$ cat config.mk
export PLATFORM = ihp-sg13g2
export DESIGN_NAME = turn_buffer
export DESIGN_NICKNAME = d
export VERILOG_FILES = /design/src/rtl/snake_pkg.sv /design/src/rtl/sync_fifo.sv /design/src/rtl/turn_buffer.sv
export SDC_FILE = /design/constraint.sdc
export NUM_CORES = 1
export LEC_CHECK = 0
export ABC_AREA = 0
export ABC_CLOCK_PERIOD_IN_PS = 3600
export BUFFER_PORTS_ARGS = -buffer_cell sg13g2_buf_2
export CAP_MARGIN = 30
export CORE_AREA = 22 22 85 88
export DETAILED_ROUTE_END_ITERATION = 12
export DIE_AREA = 0 0 107 110
export PLACE_DENSITY = 0.72
export SLEW_MARGIN = 20
export SYNTH_ARGS = -nofsm -noshare
export SYNTH_HDL_FRONTEND = slang
export SYNTH_SLANG_ARGS = --single-unit
export TNS_END_PERCENT = 100
$ cat constraint.sdc
create_clock -name clk -period 3.6 [get_ports clk]
set_input_delay 0.54 -clock clk [delete_from_list [all_inputs] [get_ports clk]]
set_output_delay 0.54 -clock clk [all_outputs]
set_load 0.01 [all_outputs]
$ cat src/rtl/snake_pkg.sv
// Shared direction encoding for the keyboard decode, turn buffer and snake field stages.
package snake_pkg;

  localparam int unsigned DIR_W = 2;

  typedef logic [DIR_W-1:0] dir_t;

  localparam dir_t DIR_UP    = 2'd0;
  localparam dir_t DIR_RIGHT = 2'd1;
  localparam dir_t DIR_DOWN  = 2'd2;
  localparam dir_t DIR_LEFT  = 2'd3;

  // Opposite heading: flipping bit 1 maps up<->down and right<->left.
  function automatic dir_t dir_reverse(input dir_t d);
    return d ^ DIR_DOWN;
  endfunction

endpackage

$ cat src/rtl/sync_fifo.sv
// Small synchronous FIFO with flush, occupancy count and head/tail peek.
// DEPTH must be a power of two so the pointers wrap on their own.
module sync_fifo #(
  parameter int unsigned WIDTH = 2,
  parameter int unsigned DEPTH = 4
) (
  input  logic                       clk,
  input  logic                       rst,
  input  logic                       push,
  input  logic                       pop,
  input  logic                       flush,
  input  logic [WIDTH-1:0]           wdata,
  output logic [WIDTH-1:0]           head,
  output logic [WIDTH-1:0]           tail,
  output logic                       full,
  output logic                       empty,
  output logic [$clog2(DEPTH+1)-1:0] count
);

  localparam int unsigned PTR_W = $clog2(DEPTH);
  localparam int unsigned CNT_W = $clog2(DEPTH + 1);

  logic [WIDTH-1:0] mem_q [DEPTH];
  logic [PTR_W-1:0] rd_ptr_q, rd_ptr_d;
  logic [PTR_W-1:0] wr_ptr_q, wr_ptr_d;
  logic [CNT_W-1:0] count_q, count_d;
  logic             do_push;
  logic             do_pop;

  assign full  = (count_q == CNT_W'(DEPTH));
  assign empty = (count_q == '0);
  assign count = count_q;
  assign head  = mem_q[rd_ptr_q];
  assign tail  = mem_q[wr_ptr_q - PTR_W'(1)];

  // Pointer and occupancy next-state; flush wins over push/pop.
  always_comb begin
    do_push  = push && !full && !flush;
    do_pop   = pop && !empty && !flush;
    rd_ptr_d = rd_ptr_q;
    wr_ptr_d = wr_ptr_q;
    count_d  = count_q;
    if (flush) begin
      rd_ptr_d = '0;
      wr_ptr_d = '0;
      count_d  = '0;
    end else begin
      if (do_push) wr_ptr_d = wr_ptr_q + PTR_W'(1);
      if (do_pop)  rd_ptr_d = rd_ptr_q + PTR_W'(1);
      count_d = count_q + CNT_W'(do_push) - CNT_W'(do_pop);
    end
  end

  // Pointer and occupancy registers.
  always_ff @(posedge clk or posedge rst) begin
    if (rst) begin
      rd_ptr_q <= '0;
      wr_ptr_q <= '0;
      count_q  <= '0;
    end else begin
      rd_ptr_q <= rd_ptr_d;
      wr_ptr_q <= wr_ptr_d;
      count_q  <= count_d;
    end
  end

  // Storage array; contents are don't-care until counted as valid.
  always_ff @(posedge clk) begin
    if (do_push) mem_q[wr_ptr_q] <= wdata;
  end

endmodule

$ cat src/rtl/turn_buffer.sv
// Turn buffer: filters keyboard direction commands (no repeats, no reversals)
// and queues them so one is applied per game step.
// Optional macro TURN_BUFFER_DROP_COUNT_EN builds a saturating rejected-command counter.
module turn_buffer
  import snake_pkg::*;
#(
  parameter int unsigned DEPTH = 4
) (
  input  logic                       clk,
  input  logic                       rst,
  input  logic                       start,
  input  logic [1:0]                 key_dir,
  input  logic                       key_valid,
  input  logic                       step,
  output logic [1:0]                 snake_dir,
  output logic                       turned,
  output logic [$clog2(DEPTH+1)-1:0] pending,
  output logic [7:0]                 dropped
);

  dir_t snake_dir_q, snake_dir_d;
  logic turned_q, turned_d;
  dir_t head;
  dir_t tail;
  dir_t ref_dir;
  logic full;
  logic empty;
  logic accept;
  logic do_push;
  logic do_pop;

  sync_fifo #(
    .WIDTH (DIR_W),
    .DEPTH (DEPTH)
  ) u_fifo (
    .clk   (clk),
    .rst   (rst),
    .push  (do_push),
    .pop   (do_pop),
    .flush (start),
    .wdata (key_dir),
    .head  (head),
    .tail  (tail),
    .full  (full),
    .empty (empty),
    .count (pending)
  );

  // Filter against the newest queued heading (or the live one) and decide push/pop.
  always_comb begin
    ref_dir     = empty ? snake_dir_q : tail;
    accept      = key_valid && !full && (key_dir != ref_dir) &&
                  (key_dir != dir_reverse(ref_dir));
    do_push     = accept && !start;
    do_pop      = step && !empty && !start;
    snake_dir_d = snake_dir_q;
    turned_d    = 1'b0;
    if (start) begin
      snake_dir_d = DIR_RIGHT;
    end else if (do_pop) begin
      snake_dir_d = head;
      turned_d    = (head != snake_dir_q);
    end
  end

  // Applied heading and turn pulse.
  always_ff @(posedge clk or posedge rst) begin
    if (rst) begin
      snake_dir_q <= DIR_RIGHT;
      turned_q    <= 1'b0;
    end else begin
      snake_dir_q <= snake_dir_d;
      turned_q    <= turned_d;
    end
  end

  assign snake_dir = snake_dir_q;
  assign turned    = turned_q;

`ifdef TURN_BUFFER_DROP_COUNT_EN
  logic [7:0] dropped_q, dropped_d;
  logic       reject;

  // Saturating count of filtered-out commands; a new game clears it.
  always_comb begin
    reject    = key_valid && !accept;
    dropped_d = dropped_q;
    if (start) begin
      dropped_d = 8'd0;
    end else if (reject && (dropped_q != 8'hFF)) begin
      dropped_d = dropped_q + 8'd1;
    end
  end

  // Drop counter register.
  always_ff @(posedge clk or posedge rst) begin
    if (rst) dropped_q <= 8'd0;
    else     dropped_q <= dropped_d;
  end

  assign dropped = dropped_q;
`else
  assign dropped = 8'd0;
`endif

endmodule
======== Word level (Yosys, flattened, before mapping) ========
Memory sizes are Yosys's and may differ from the RTL's.
Index checks and enable logic that the tools add are counted.
word-level totals
  output and inout bits ................... 14
  memories kept ........................... 1
  input bits .............................. 7
  RAM bits ................................ 8
  register bits after elaboration ......... 10
cells by class
  add/subtract/negate cells ............... 5
  equal/unequal tests ..................... 4
  muxes and demuxes ....................... 12
  bitwise logic cells ..................... 1
  reductions and logical operators ........ 17
memory list
  name          depth  bits a word  rd ports  clocked after memory_dff  wr ports  RTL line         RTL
  u_fifo.mem_q  4      2            2         0                         1         sync_fifo.sv:23  logic [WIDTH-1:0] mem_q [DEPTH];
operators with widths
  operator             number
  $mux 2               7
  $logic_and 1x1->1    10
  $ne 2x2->1           3
  $reduce_bool 2->1    3
  $add 2x1->2 const B  2
  $mux 1               4
  $add 3x1->3          1
  $eq 3x3->1 const B   1
  $logic_not 1->1      3
  $logic_not 3->1      1
  $mux 3               1
  $sub 3x1->3          1
  $sub 2x1->2 const B  1
  $not 1->1            1

======== Logic depth before layout (Yosys ltp) ========
Gate-level depths: netlist of run 1.
An unclocked memory read counts as a cell.
  word-level depth ........................ 12
  gate-level depth with buffers ........... 7

======== Modules after synthesis ========
A second synthesis of run 1 with hierarchy kept.
unflattened totals
  cells, all modules ...................... 105
  area, all modules ....................... 1,923.2 um^2
modules (own cells, without submodules)
  module       instances  seq. area each (um^2)  area each (um^2)  cells an instance
  sync_fifo    1          734.8                  1,500.5           73
  turn_buffer  1          147.0                  422.8             32

======== Worst setup path after synthesis of run 1 ========
No wires, ideal clock.
  path kind ............................... input -> register
  start ................................... in key_dir[0]
  end ..................................... mem u_fifo.mem_q[0][0]
  required time ........................... 3.478 ns
  setup slack ............................. 2.243 ns
  stages .................................. 5
  arrival ................................. 1.236 ns
  path buffers ............................ 1
  cells stage by stage .................... xnor2_1 > o21ai_1 > buf_4 > and4_1 > mux2_1
on the way
  word-level cells in the longest chain between the ends .. 8
ends and longest elaborated chain
  element                         RTL line           RTL
  start: declaration              turn_buffer.sv:12  input logic [1:0] key_dir,
  $ne 2x2->1                      turn_buffer.sv:52  accept = key_valid && !full && (key_dir != ref_dir) &&
  $logic_and 1x1->1 (2 in a row)  turn_buffer.sv:52
  $logic_and 1x1->1               turn_buffer.sv:54  do_push = accept && !start;
  $logic_and 1x1->1 (2 in a row)  sync_fifo.sv:38    do_push = push && !full && !flush;
  $mux 1                          sync_fifo.sv:69    if (do_push) mem_q[wr_ptr_q] <= wdata;
  $mux 1 (implied by the code)    sync_fifo.sv:69
  end: declaration                sync_fifo.sv:23
Several ways; a longest one is shown, not always the timed one.

======== Worst setup path after layout of run 1 ========
  start ................................... reg u_fifo.wr_ptr_q[1]
  end ..................................... mem u_fifo.mem_q[2][0]
on the way
  word-level cells in the longest chain between the ends .. 11
ends and longest elaborated chain
  element                                                 RTL line                              RTL
  start: declaration                                      sync_fifo.sv:25                       logic [PTR_W-1:0] wr_ptr_q, wr_ptr_d;
  start signal: assignment                                sync_fifo.sv:62                       wr_ptr_q <= wr_ptr_d;
  $sub 2x1->2                                             sync_fifo.sv:34                       assign tail = mem_q[wr_ptr_q - PTR_W'(1)];
  $mem_v2 4x2                                             --
  $mux 2                                                  turn_buffer.sv:51                     ref_dir = empty ? snake_dir_q : tail;
  $ne 2x2->1 / $not 1->1 (equally long branches)          --
  $logic_and 1x1->1 / $ne 2x2->1 (equally long branches)  turn_buffer.sv:52, turn_buffer.sv:53
  $logic_and 1x1->1                                       turn_buffer.sv:52
  $logic_and 1x1->1                                       turn_buffer.sv:54
  $logic_and 1x1->1 (2 in a row)                          sync_fifo.sv:38
  $mux 1                                                  sync_fifo.sv:69
  $mux 1 (implied by the code)                            sync_fifo.sv:69
Several ways; a longest one is shown, not always the timed one.

==> qor.csv, run 1 <==
stage,metric,value,unit
cells_and_area,finalNetCount,143,
worst_setup_path,r2r_cells,5,
min_path,hold_depth,1,
route,wl,3130,um
route,wl_per_cell,23.0,um
cells_and_area,diodes,0,
place,dpl.hpwl,2540,um
sta,slew_viol_final,0,
worst_setup_path,path_depth,5,
worst_setup_path,crit_path_end_kind,flop,
power,power_density,235,nW/um2
synthesis,synth_comb_area_leader,simple AND/OR/NAND/NOR gates,
worst_setup_path,cpPeakStageDelay,0.25,ns
die,die_w,107,um
clocking,cts.sinks,18,
synthesis,synthDistinctLibCells,28,
clocking,hold_buffers,0,
clocking,clockBufferDepth,2,
global_routing,grt_max_degree,9,
cells_and_area,fin_util,0.523,
place,place_congestion,0.483,
sta,skew,0.00751,ns
clocking,cts.clk_slew.worst_paths,0.06,ns
status,status,finished clean,
place,portBuffers,12,
worst_setup_path,worstSetupStartpointType,flop,
sta,rsz0062_at_grt,false,
worst_setup_path,slowest_stage,mux4_1,
sta,period_minus_slack,1.39,ns
global_routing,grt_pass1_vias,811,
worst_setup_path,rrSetupSlack,2.21,ns
route,ant_nets,0,
worst_setup_path,arrival,1.46,ns
sta,tightest_slew,0.205,ns
synthesis,ys_warn_count,1,
die,rows,17,
sta,fmax,0.721,GHz
sta,finalCritPeriodShare,0.385,
synthesis,muxShareOfSynthArea,0.156,
route,viasPerCell,5.65,
synthesis,synth_area_leaders,"dfrbpq_1 (46%), mux2_1 (8.6%), mux4_1 (6.0%)",
die,tap-cell-count,0,
clocking,ctsResizeCount,0,
route,dr.first_iter.drc_count,30,
route,drt_drc_violations_left,0,
route,drt-pass1-iter-count,4,
worst_setup_path,critical_path_class,flop to flop,
sta,setup_violations,0,
synthesis,ys_seq_area_frac,0.462,
route,num_vias,768,
synthesis,yosys.area.top_type,dfrbpq_1,
synthesis,synth.avg_cell_area,17.3,um2
die,core-area,4040,um2
sta,setup_tns,0,ns
worst_setup_path,reg2reg_to,u_fifo.mem_q[2][0],
sta,max-slew-margin-rel,0.918,
die,start_util,0.472,
worst_setup_path,crit_chain,mux4_1 -> xnor2_1 -> o21ai_1 -> nand4_1 -> mux2_1,
power,ir_worst_vdd,1.05,mV
synthesis,yosys.area_share.simple,0.194,
run,maxCapViolCount,0,
clocking,cts_tree,done,
worst_setup_path,r2r_start,u_fifo.wr_ptr_q[1],
cells_and_area,drive_above_1_share,0.140,
cells_and_area,n_fill_cell,226,
cells_and_area,area_growth,10.8,%
synthesis,postSynthCellCount,110,
power,power.leakage,131,nW
synthesis,synthesis.area,1910,um2
min_path,hold_path.class,flop to flop,
die,design.portCount,21,
worst_setup_path,cp.buffers_inverters,0,
synthesis,synth_compound_area_frac,0.0685,
min_path,hold_start,u_fifo.mem_q[1][1],
worst_setup_path,cp.required,3.68,ns
worst_setup_path,cp_top_family,multiplexers,
global_routing,grt_pass1_wl,5050,um
synthesis,netlist.area_leader.share,0.462,
clocking,cts-buffers-inserted,5,
synthesis,synth_xor_area_frac,0.0457,
clocking,root_buffer,buf_2,
clocking,clk_latency,0.19,ns
global_routing,grt.overflow.total,0,
global_routing,antenna_found_initial,0,
sta,hold_viol,0,
min_path,hold_end,u_fifo.mem_q[1][1],
synthesis,ys_seq_elements,18,
die,die_h,110,um
worst_setup_path,crit_fanout,5,
synthesis,ys.flop_type,dfrbpq_1,
clocking,post-cts-setup-buffers,0,
global_routing,grt_usage,0.0414,
die,dieArea,11800,um2
sta,fanout_violations,0,
clocking,cts.htree.levels,2,
cells by family (layout without fill, tap and decap cells):
kind of cell / count (synthesis) / after routing
AOI/OAI and AO/OA: 12 / 12
buffers and inverters: 17 / 29
and+or+nand+nor: 42 / 42
muxes: 13 / 13
other: 2 / 16
xor gates and xnor gates: 6 / 6
DFF: 18 / 18
how the worst max path moves through the flow:
stage | endpoint | slack [ns] | startpoint
after floorplan | u_fifo.mem_q[0][0] | 2.24 | key_dir[0]
after global placement | u_fifo.mem_q[0][0] | 2.08 | key_dir[0]
after detailed placement | u_fifo.mem_q[1][0] | 2.07 | key_dir[0]
after CTS | u_fifo.mem_q[0][1] | 2.22 | u_fifo.wr_ptr_q[1]
after global routing | u_fifo.mem_q[0][1] | 2.11 | u_fifo.wr_ptr_q[1]
final | u_fifo.mem_q[2][0] | 2.21 | u_fifo.wr_ptr_q[1]
cell type report:
class | instances | area, um2 | area share
clock inverters | 2 | 10.9 | 0.00515
tie cells | 16 | 116 | 0.0550
multi-input cells | 73 | 885 | 0.419
repair buffers | 17 | 145 | 0.0687
inverters | 5 | 27.2 | 0.0129
flip-flops and latches | 18 | 882 | 0.418
clock buffers | 5 | 45.4 | 0.0215
power breakdown:
part           switching (W)  internal, W
sequential         0.0000179     0.000318
combinational      0.0000374    0.0000471
clock              0.0000457    0.0000293
total               0.000101     0.000394
layer usage:
metal,vias to the layer above,routed length (um),global-route usage
Metal2,335,1790,0.110
Metal4,0,18,0
Metal5,-,0,0
Metal3,6,1320,0.0608
Metal1,427,-,-
worst reg2reg max path, stage delays in order (launching register included):
cell and delay (ns):
dfrbpq_1 0.23, mux4_1 0.25, xnor2_1 0.15, o21ai_1 0.22
nand4_1 0.24, mux2_1 0.18
cell usage after synthesis (4+ instances only):
cell type and count:
inv_1 5, a21oi_1 5, nor2b_1 4, buf_1 9, xnor2_1 5, nor2_1 12
nand2b_1 5, dfrbpq_1 18, nor3_1 7, mux2_1 9, nand3_1 4
flip-flops by register name, summed over array words and instances (netlist names):
signal,count
u_fifo.mem_q,8
turned,1
u_fifo.rd_ptr_q,2
u_fifo.wr_ptr_q,2
u_fifo.count,3
snake_dir,2
stage by stage:
| stage | hold slack (ns) | setup slack (ns) | instance area [um2] | power (W) | std cells |
|---|---|---|---|---|---|
| after CTS | 0.333 | 2.22 | 2110 | 0.000498 | 136 |
| after floorplan | 0.299 | 2.24 | 2010 | 0.000405 | 124 |
| after global routing | 0.339 | 2.11 | 2110 | 0.000518 | 136 |
| after global placement | 0.310 | 2.08 | 2060 | 0.000422 | 129 |
| final | 0.329 | 2.21 | 2110 | 0.000495 | 136 |
| after detailed placement | 0.317 | 2.07 | 2060 | 0.000425 | 129 |
layout by cell type (no fill, tap or decap), types with 2 or more instances in the layout:
cell      count
buf_2        17
mux2_1        9
a221oi_1      2
nand3_1       4
mux4_1        3
xnor2_1       5
tiehi         8
dfrbpq_1     18
a21oi_1       5
inv_1         7
nor3_1        7
nand2_1       3
nand2b_1      5
nor2_1       12
o21ai_1       2
nor2b_1       4
a21o_1        3
nand4_1       2
tielo         8
buf_1         5
Power figures use the tool's default switching activity.
==> run 2: changes to the inputs <==
- ABC_CLOCK_PERIOD_IN_PS: 3600 -> 1100
- PLACE_DENSITY: 0.72 -> 0.75
- clock period: 3.6 -> 1.1 ns (I/O delays scaled with it)
==> run 2 against run 1 <==
Effect of this change:
- critical endpoint is now u_fifo.mem_q[0][1]
- the run now ends with setup timing unresolved
- critical path type unchanged
- fmax grew 8.5%
- first-iteration DRC count increased by 100%
- largest power group unchanged
- global-route usage up 0.22 points
==> qor.csv, run 2 (synthesized netlist as in run 1, its figures left out) <==
stage,metric,value,unit,change
status,status,"finished, violations left",,was finished clean
status,violations,setup timing,,
cells_and_area,final_cell_mix,"buf_2 (21), buf_1 (19), dfrbpq_1 (17), nor2_1 (12), mux2_1 (9)",,"was dfrbpq_1 (18), buf_2 (17), nor2_1 (12), mux2_1 (9)"
die,design.portCount,21,,unchanged
sta,max-slew-margin-rel,0.919,,was 0.918
worst_setup_path,cp_top_family,multiplexers,,unchanged
worst_setup_path,rrSetupSlack,-0.18,ns,was 2.21 ns
power,power.internal,0.00135,W,was 0.000394 W
clocking,clockBufferDepth,2,,unchanged
clocking,clk_latency,0.19,ns,about the same
cells_and_area,regMostFlops,u_fifo.mem_q,,unchanged
sta,rsz0062_at_grt,true,,was false
die,rows,17,,unchanged
clocking,cts.htree.levels,2,,unchanged
cells_and_area,largest_register_ffs,8,,unchanged
worst_setup_path,arrival,1.35,ns,was 1.46 ns
die,tap-cell-count,0,,unchanged
sta,setup_violations,12,,was 0
place,portBuffers,12,,unchanged
route,num_vias,900,,was 768
worst_setup_path,cp.required,1.17,ns,was 3.68 ns
place,place_congestion,0.501,,was 0.483
worst_setup_path,worstSetupStartpointType,flop,,unchanged
place,dpl.hpwl,2800,um,was 2540 um
sta,finalCritPeriodShare,1.16,,was 0.385
power,power_density,738,nW/um2,was 235 nW/um2
place,placed_cells,144,,was 129
route,drt-pass1-iter-count,4,,unchanged
clocking,hold_buffers,0,,unchanged
sta,setup_tns,-1.72,ns,was 0 ns
cells_and_area,finalNonFillerCells,155,,was 136
global_routing,grt.overflow.total,0,,unchanged
die,dieArea,11800,um2,unchanged
cells_and_area,n_fill_cell,213,,was 226
global_routing,grt_usage,0.0437,,was 0.0414
min_path,hold_path.class,primary input to flop,,was flop to flop
sta,tightest_slew,0.203,ns,was 0.205 ns
clocking,cts_tree,done,,unchanged
worst_setup_path,slowest_stage,mux4_1,,unchanged
worst_setup_path,critical_path_class,flop to flop,,unchanged
route,ant_nets,0,,unchanged
run,maxCapViolCount,0,,unchanged
route,wl,3560,um,was 3130 um
die,core-area,4040,um2,unchanged
global_routing,antenna_found_initial,0,,unchanged
min_path,hold_depth,2,,was 1
power,ir_worst_vdd,3.73,mV,was 1.05 mV
route,drt_drc_violations_left,0,,unchanged
global_routing,grt_max_degree,9,,unchanged
cells_and_area,diodes,0,,unchanged
sta,skew,0.00654,ns,was 0.00751 ns
global_routing,grt_pass1_vias,908,,was 811
cells_and_area,area_growth,20.6,%,was 10.8%
cells_and_area,finalNetCount,161,,was 143
power,clockPowerShare,0.146,,was 0.152
worst_setup_path,r2r_cells,6,,was 5
sta,holdWs,0.190,ns,was 0.329 ns
global_routing,grt_pass1_wl,5490,um,was 5050 um
sta,slew_viol_final,0,,unchanged
clocking,root_buffer,buf_2,,unchanged
power,power_switching,0.000347,W,was 0.000101 W
worst_setup_path,startpoint,u_fifo.wr_ptr_q[1],,unchanged
power,power_frac_seq,0.641,,was 0.678
power,power.leakage,121,nW,was 131 nW
worst_setup_path,cpPeakStageDelay,0.23,ns,was 0.25 ns
place,pre_cts_ws,-0.164,ns,was 2.07 ns
worst_setup_path,crit_path_end_kind,flop,,unchanged
cells_and_area,drive_above_1_share,0.187,,was 0.140
sta,hold_viol,0,,unchanged
sta,period_minus_slack,1.28,ns,was 1.39 ns
clocking,cts-buffers-inserted,5,,unchanged
min_path,hold_end,u_fifo.mem_q[2][1],,was u_fifo.mem_q[1][1]
sta,fanout_violations,0,,unchanged
die,start_util,0.472,,unchanged
route,wl_per_cell,22.9,um,was 23.0 um
die,die_w,107,um,unchanged
worst_setup_path,reg2reg_to,u_fifo.mem_q[0][1],,was u_fifo.mem_q[2][0]
cells_and_area,fin_util,0.569,,was 0.523
clocking,cts.clk_slew.worst_paths,0.05,ns,was 0.06 ns
clocking,cts.sinks,18,,unchanged
worst_setup_path,r2r_start,u_fifo.wr_ptr_q[1],,unchanged
power,combPwrFrac,0.212,,was 0.171
worst_setup_path,cp.buffers_inverters,1,,was 0
sta,setup_ws,-0.179,ns,was 2.21 ns
route,viasPerCell,5.81,,was 5.65
route,dr.first_iter.drc_count,61,,was 30
min_path,hold_start,key_dir[1],,was u_fifo.mem_q[1][1]
worst_setup_path,crit_chain,mux4_1 -> xnor2_1 -> o21ai_1 -> buf_1 -> and4_1 -> mux2_1,,was mux4_1 -> xnor2_1 -> o21ai_1 -> nand4_1 -> mux2_1
power,swShare,0.205,,was 0.204
cells_and_area,mostFrequentLayoutCell,buf_2,,was dfrbpq_1
worst_setup_path,crit_fanout,3,,was 5
sta,fmax,0.782,GHz,was 0.721 GHz
die,die_h,110,um,unchanged
[run 2: worst max-delay path by stage]
stage	to	slack [ns]	cells after the start
final	u_fifo.mem_q[0][1]	-0.18	6
after global routing	u_fifo.mem_q[0][1]	-0.23	6
after CTS	u_fifo.mem_q[2][0]	-0.12	7
after detailed placement	u_fifo.mem_q[2][0]	-0.16	6
after global placement	u_fifo.mem_q[2][0]	-0.09	6
after floorplan	u_fifo.mem_q[0][0]	-0.13	6
[run 2: power groups by stage]
stage | Combinational, W | Clock (W) | Sequential, W
2_1_floorplan | 0.000232 | 0 | 0.00109
3_3_place_gp | 0.000312 | 0 | 0.00110
3_5_place_dp | 0.000324 | 0 | 0.00110
4_1_cts | 0.000336 | 0.000259 | 0.00109
5_1_grt | 0.000392 | 0.000286 | 0.00109
6_report | 0.000360 | 0.000248 | 0.00109
[run 2: repair_timing]
action	4_1_cts	5_1_grt
pin swaps	2	2
setup buffers	3	1
gates cloned	0	0
resized for setup	2	6
endpoints found under the setup margin	12	13
[run 2: layer usage]
metal	vias to the layer above	GRT usage	routed length [um]
Metal3	31	0.0662	1450
Metal2	407	0.114	1970
Metal4	0	0	144
Metal1	462	-	-
Metal5	-	0	0
[run 2: final cells by class]
class                      count  area, um2  share of cell area
multi-input combinational     73        909               0.395
sequential                    18        884               0.384
timing repair buffer          35        299               0.130
clock buffer                   6       52.6              0.0229
inverter                       5       27.2              0.0118
tie                           16        116              0.0505
clock inverter                 2       10.9             0.00474
[run 2: per-stage QoR]
| stage | total power, W | instance area [um2] |
|---|---|---|
| CTS | 0.00168 | 2260 |
| global route | 0.00177 | 2300 |
| detailed placement | 0.00143 | 2170 |
| floorplan | 0.00133 | 2010 |
| finish | 0.00170 | 2300 |
| global placement | 0.00141 | 2170 |
==> run 3: changes to the inputs <==
- ABC_CLOCK_PERIOD_IN_PS: 1100 -> 1500
- PLACE_DENSITY: 0.75 -> 0.73
- SYNTH_HIERARCHICAL: unset -> 1
- clock period: 1.1 -> 1.5 ns (I/O delays scaled with it)
==> run 3 against run 2 <==
Effect of this change:
- the run now ends clean
- synthesized cell count shrank 5.5%
- clock-buffer cell count is 1 lower
- final cell count down 9.0%
- first-iteration DRC count shrank 46%
- largest cell class unchanged
- largest power group unchanged
==> qor.csv, run 3 <==
stage,metric,value,unit,change
sta,holdWs,0.241,ns,was 0.190 ns
cells_and_area,regMostFlops,u_fifo/mem_q,,was u_fifo.mem_q
place,place_congestion,0.473,,was 0.501
worst_setup_path,arrival,1.53,ns,was 1.35 ns
clocking,clk_latency,0.19,ns,about the same
clocking,cts.htree.levels,2,,unchanged
worst_setup_path,r2r_cells,8,,was 6
synthesis,ys_warn_count,4,,was 1
global_routing,grt_max_degree,9,,unchanged
die,core-area,4040,um2,unchanged
clocking,root_buffer,buf_2,,unchanged
die,rows,17,,unchanged
power,power_frac_seq,0.696,,was 0.641
worst_setup_path,crit_path_end_kind,flop,,unchanged
power,ir_worst_vdd,3.55,mV,was 3.73 mV
clocking,cts-buffers-inserted,5,,unchanged
status,status,finished clean,,"was finished, violations left"
die,dieArea,11800,um2,unchanged
route,num_vias,841,,was 900
route,viasPerCell,5.96,,was 5.81
die,design.portCount,21,,unchanged
synthesis,synth.avg_cell_area,18.1,um2,was 17.3 um2
power,combPwrFrac,0.129,,was 0.212
sta,setup_violations,0,,was 12
cells_and_area,fin_util,0.543,,was 0.569
sta,skew,0.0100,ns,was 0.00654 ns
power,power_density,468,nW/um2,was 738 nW/um2
cells_and_area,n_fill_cell,222,,was 213
min_path,hold_path.class,primary input to flop,,unchanged
power,power.internal,0.000837,W,was 0.00135 W
place,dpl.hpwl,2490,um,was 2800 um
power,clockPowerShare,0.175,,was 0.146
global_routing,grt_pass1_wl,4910,um,was 5490 um
min_path,hold_start,key_dir[1],,unchanged
clocking,hold_buffers,0,,unchanged
route,wl_metal4,80,um,was 144 um
sta,fanout_violations,0,,unchanged
cells_and_area,mostFrequentLayoutCell,buf_2,,unchanged
clocking,cts.clk_slew.worst_paths,0.06,ns,was 0.05 ns
worst_setup_path,crit_fanout,4,,was 3
clocking,clockBufferDepth,2,,unchanged
global_routing,grt.overflow.total,0,,unchanged
worst_setup_path,critical_path_class,flop to flop,,unchanged
die,die_h,110,um,unchanged
sta,max-slew-margin-rel,0.909,,was 0.919
route,route.metal3.wl,1400,um,was 1450 um
worst_setup_path,cp.required,1.58,ns,was 1.17 ns
route,drt-pass1-iter-count,4,,unchanged
global_routing,antenna_found_initial,0,,unchanged
cells_and_area,finalNetCount,148,,was 161
min_path,hold_end,u_fifo/mem_q[0][1],,was u_fifo.mem_q[2][1]
worst_setup_path,worstSetupStartpointType,flop,,unchanged
power,power.leakage,124,nW,was 121 nW
clocking,cts_tree,done,,unchanged
power,power_switching,0.000189,W,was 0.000347 W
route,dr.first_iter.drc_count,33,,was 61
route,top_layer_used,Metal4,,unchanged
die,start_util,0.467,,was 0.472
worst_setup_path,reg2reg_to,u_fifo/mem_q[1][1],,was u_fifo.mem_q[0][1]
cells_and_area,largest_register_ffs,8,,unchanged
sta,finalCritPeriodShare,0.969,,was 1.16
route,wl_per_cell,24.3,um,was 22.9 um
route,wl,3420,um,was 3560 um
sta,setup_ws,0.0461,ns,was -0.179 ns
run,maxCapViolCount,0,,unchanged
cells_and_area,final_cell_mix,"buf_2 (18), dfrbpq_1 (16), buf_1 (13)",,"was buf_2 (21), buf_1 (19), dfrbpq_1 (17), nor2_1 (12), mux2_1 (9)"
place,portBuffers,12,,unchanged
min_path,hold_depth,2,,unchanged
die,tap-cell-count,0,,unchanged
clocking,cts.sinks,18,,unchanged
worst_setup_path,rrSetupSlack,0.05,ns,was -0.18 ns
sta,period_minus_slack,1.45,ns,was 1.28 ns
worst_setup_path,r2r_start,u_fifo/count[1],,was u_fifo.wr_ptr_q[1]
sta,fmax,0.688,GHz,was 0.782 GHz
sta,hold_viol,0,,unchanged
cells_and_area,drive_above_1_share,0.227,,was 0.187
route,wl_metal2,1940,um,was 1970 um
cells_and_area,area_growth,16.4,%,was 20.6%
route,ant_nets,0,,unchanged
power,swShare,0.184,,was 0.205
global_routing,grt_pass1_vias,806,,was 908
cells_and_area,multi_input_area,891,um2,was 909 um2
global_routing,grt_usage,0.0398,,was 0.0437
synthesis,synthesis.area,1890,um2,was 1910 um2
route,drt_drc_violations_left,0,,unchanged
place,pre_cts_ws,0.0596,ns,was -0.164 ns
cells_and_area,diodes,0,,unchanged
synthesis,postSynthCellCount,104,,was 110
sta,rsz0062_at_grt,true,,unchanged
cells_and_area,register_area,885,um2,was 884 um2
sta,slew_viol_final,0,,unchanged
sta,tightest_slew,0.227,ns,was 0.203 ns
die,die_w,107,um,unchanged
-- run 3: changes by cell type in the layout (fill, tap and decap cells not counted), sizes merged, moves of 3 or more --
cell   change
nor2       -4
a21o       -3
o21ai      +3
nor2b      +3
buf       -10
nand3      -4
xnor2      -3
nor3       -3
-- run 3: power by group through the flow --
stage | clock, W | combinational [W] | sequential [W]
6_report | 0.000180 | 0.000132 | 0.000715
4_1_cts | 0.000182 | 0.000124 | 0.000714
3_3_place_gp | 0 | 0.000121 | 0.000724
5_1_grt | 0.000199 | 0.000144 | 0.000716
2_1_floorplan | 0 | 0.0000970 | 0.000722
3_5_place_dp | 0 | 0.000123 | 0.000725
-- run 3: routing by layer --
layer,vias up,global-route usage
Metal2,392,0.106
Metal4,0,0
Metal3,28,0.0583
Metal1,421,-
Metal5,-,0
-- run 3: final cells by class --
class | instances | share of cell area
clock inverters | 2 | 0.00496
clock buffers | 5 | 0.0207
tie cells | 16 | 0.0529
repair buffers | 26 | 0.0968
flip-flops and latches | 18 | 0.404
inverters | 6 | 0.0149
multi-input cells | 68 | 0.406
-- run 3: repair_timing --
action / in CTS / in global routing
setup buffers: 0 / 4
endpoints found under the setup margin: 0 / 9
gates resized for setup: 0 / 5
-- run 3: per-stage QoR --
step	total power, W	cell area (um2)	cells	TNS (ns)
after global routing	0.00106	2190	141	-0.119
after detailed placement	0.000849	2090	130	0
after global placement	0.000845	2090	130	0
after CTS	0.00102	2150	137	0
final	0.00103	2190	141	0
after floorplan	0.000819	1990	118	0
-- run 3: worst max-delay path, stage by stage, from the launching register on --
cell	delay, ns
dfrbpq_2	0.20
nor3_2	0.15
nand2b_1	0.14
and3_1	0.12
nor4_2	0.14
and2_1	0.13
o21ai_1	0.09
nor3_2	0.17
mux2_1	0.19
-- run 3: how the worst max path moves through the flow --
stage,start,end,slack [ns],cells after the start
after CTS,u_fifo/count[0],u_fifo/mem_q[1][1],0.02,8
after global placement,u_fifo/wr_ptr_q[1],u_fifo/mem_q[3][0],0.06,8
after detailed placement,u_fifo/wr_ptr_q[1],u_fifo/mem_q[3][0],0.06,8
after global routing,u_fifo/wr_ptr_q[1],u_fifo/mem_q[1][1],-0.04,8
after floorplan,u_fifo/count[0],u_fifo/mem_q[1][0],0.02,9
final,u_fifo/count[1],u_fifo/mem_q[1][1],0.05,8
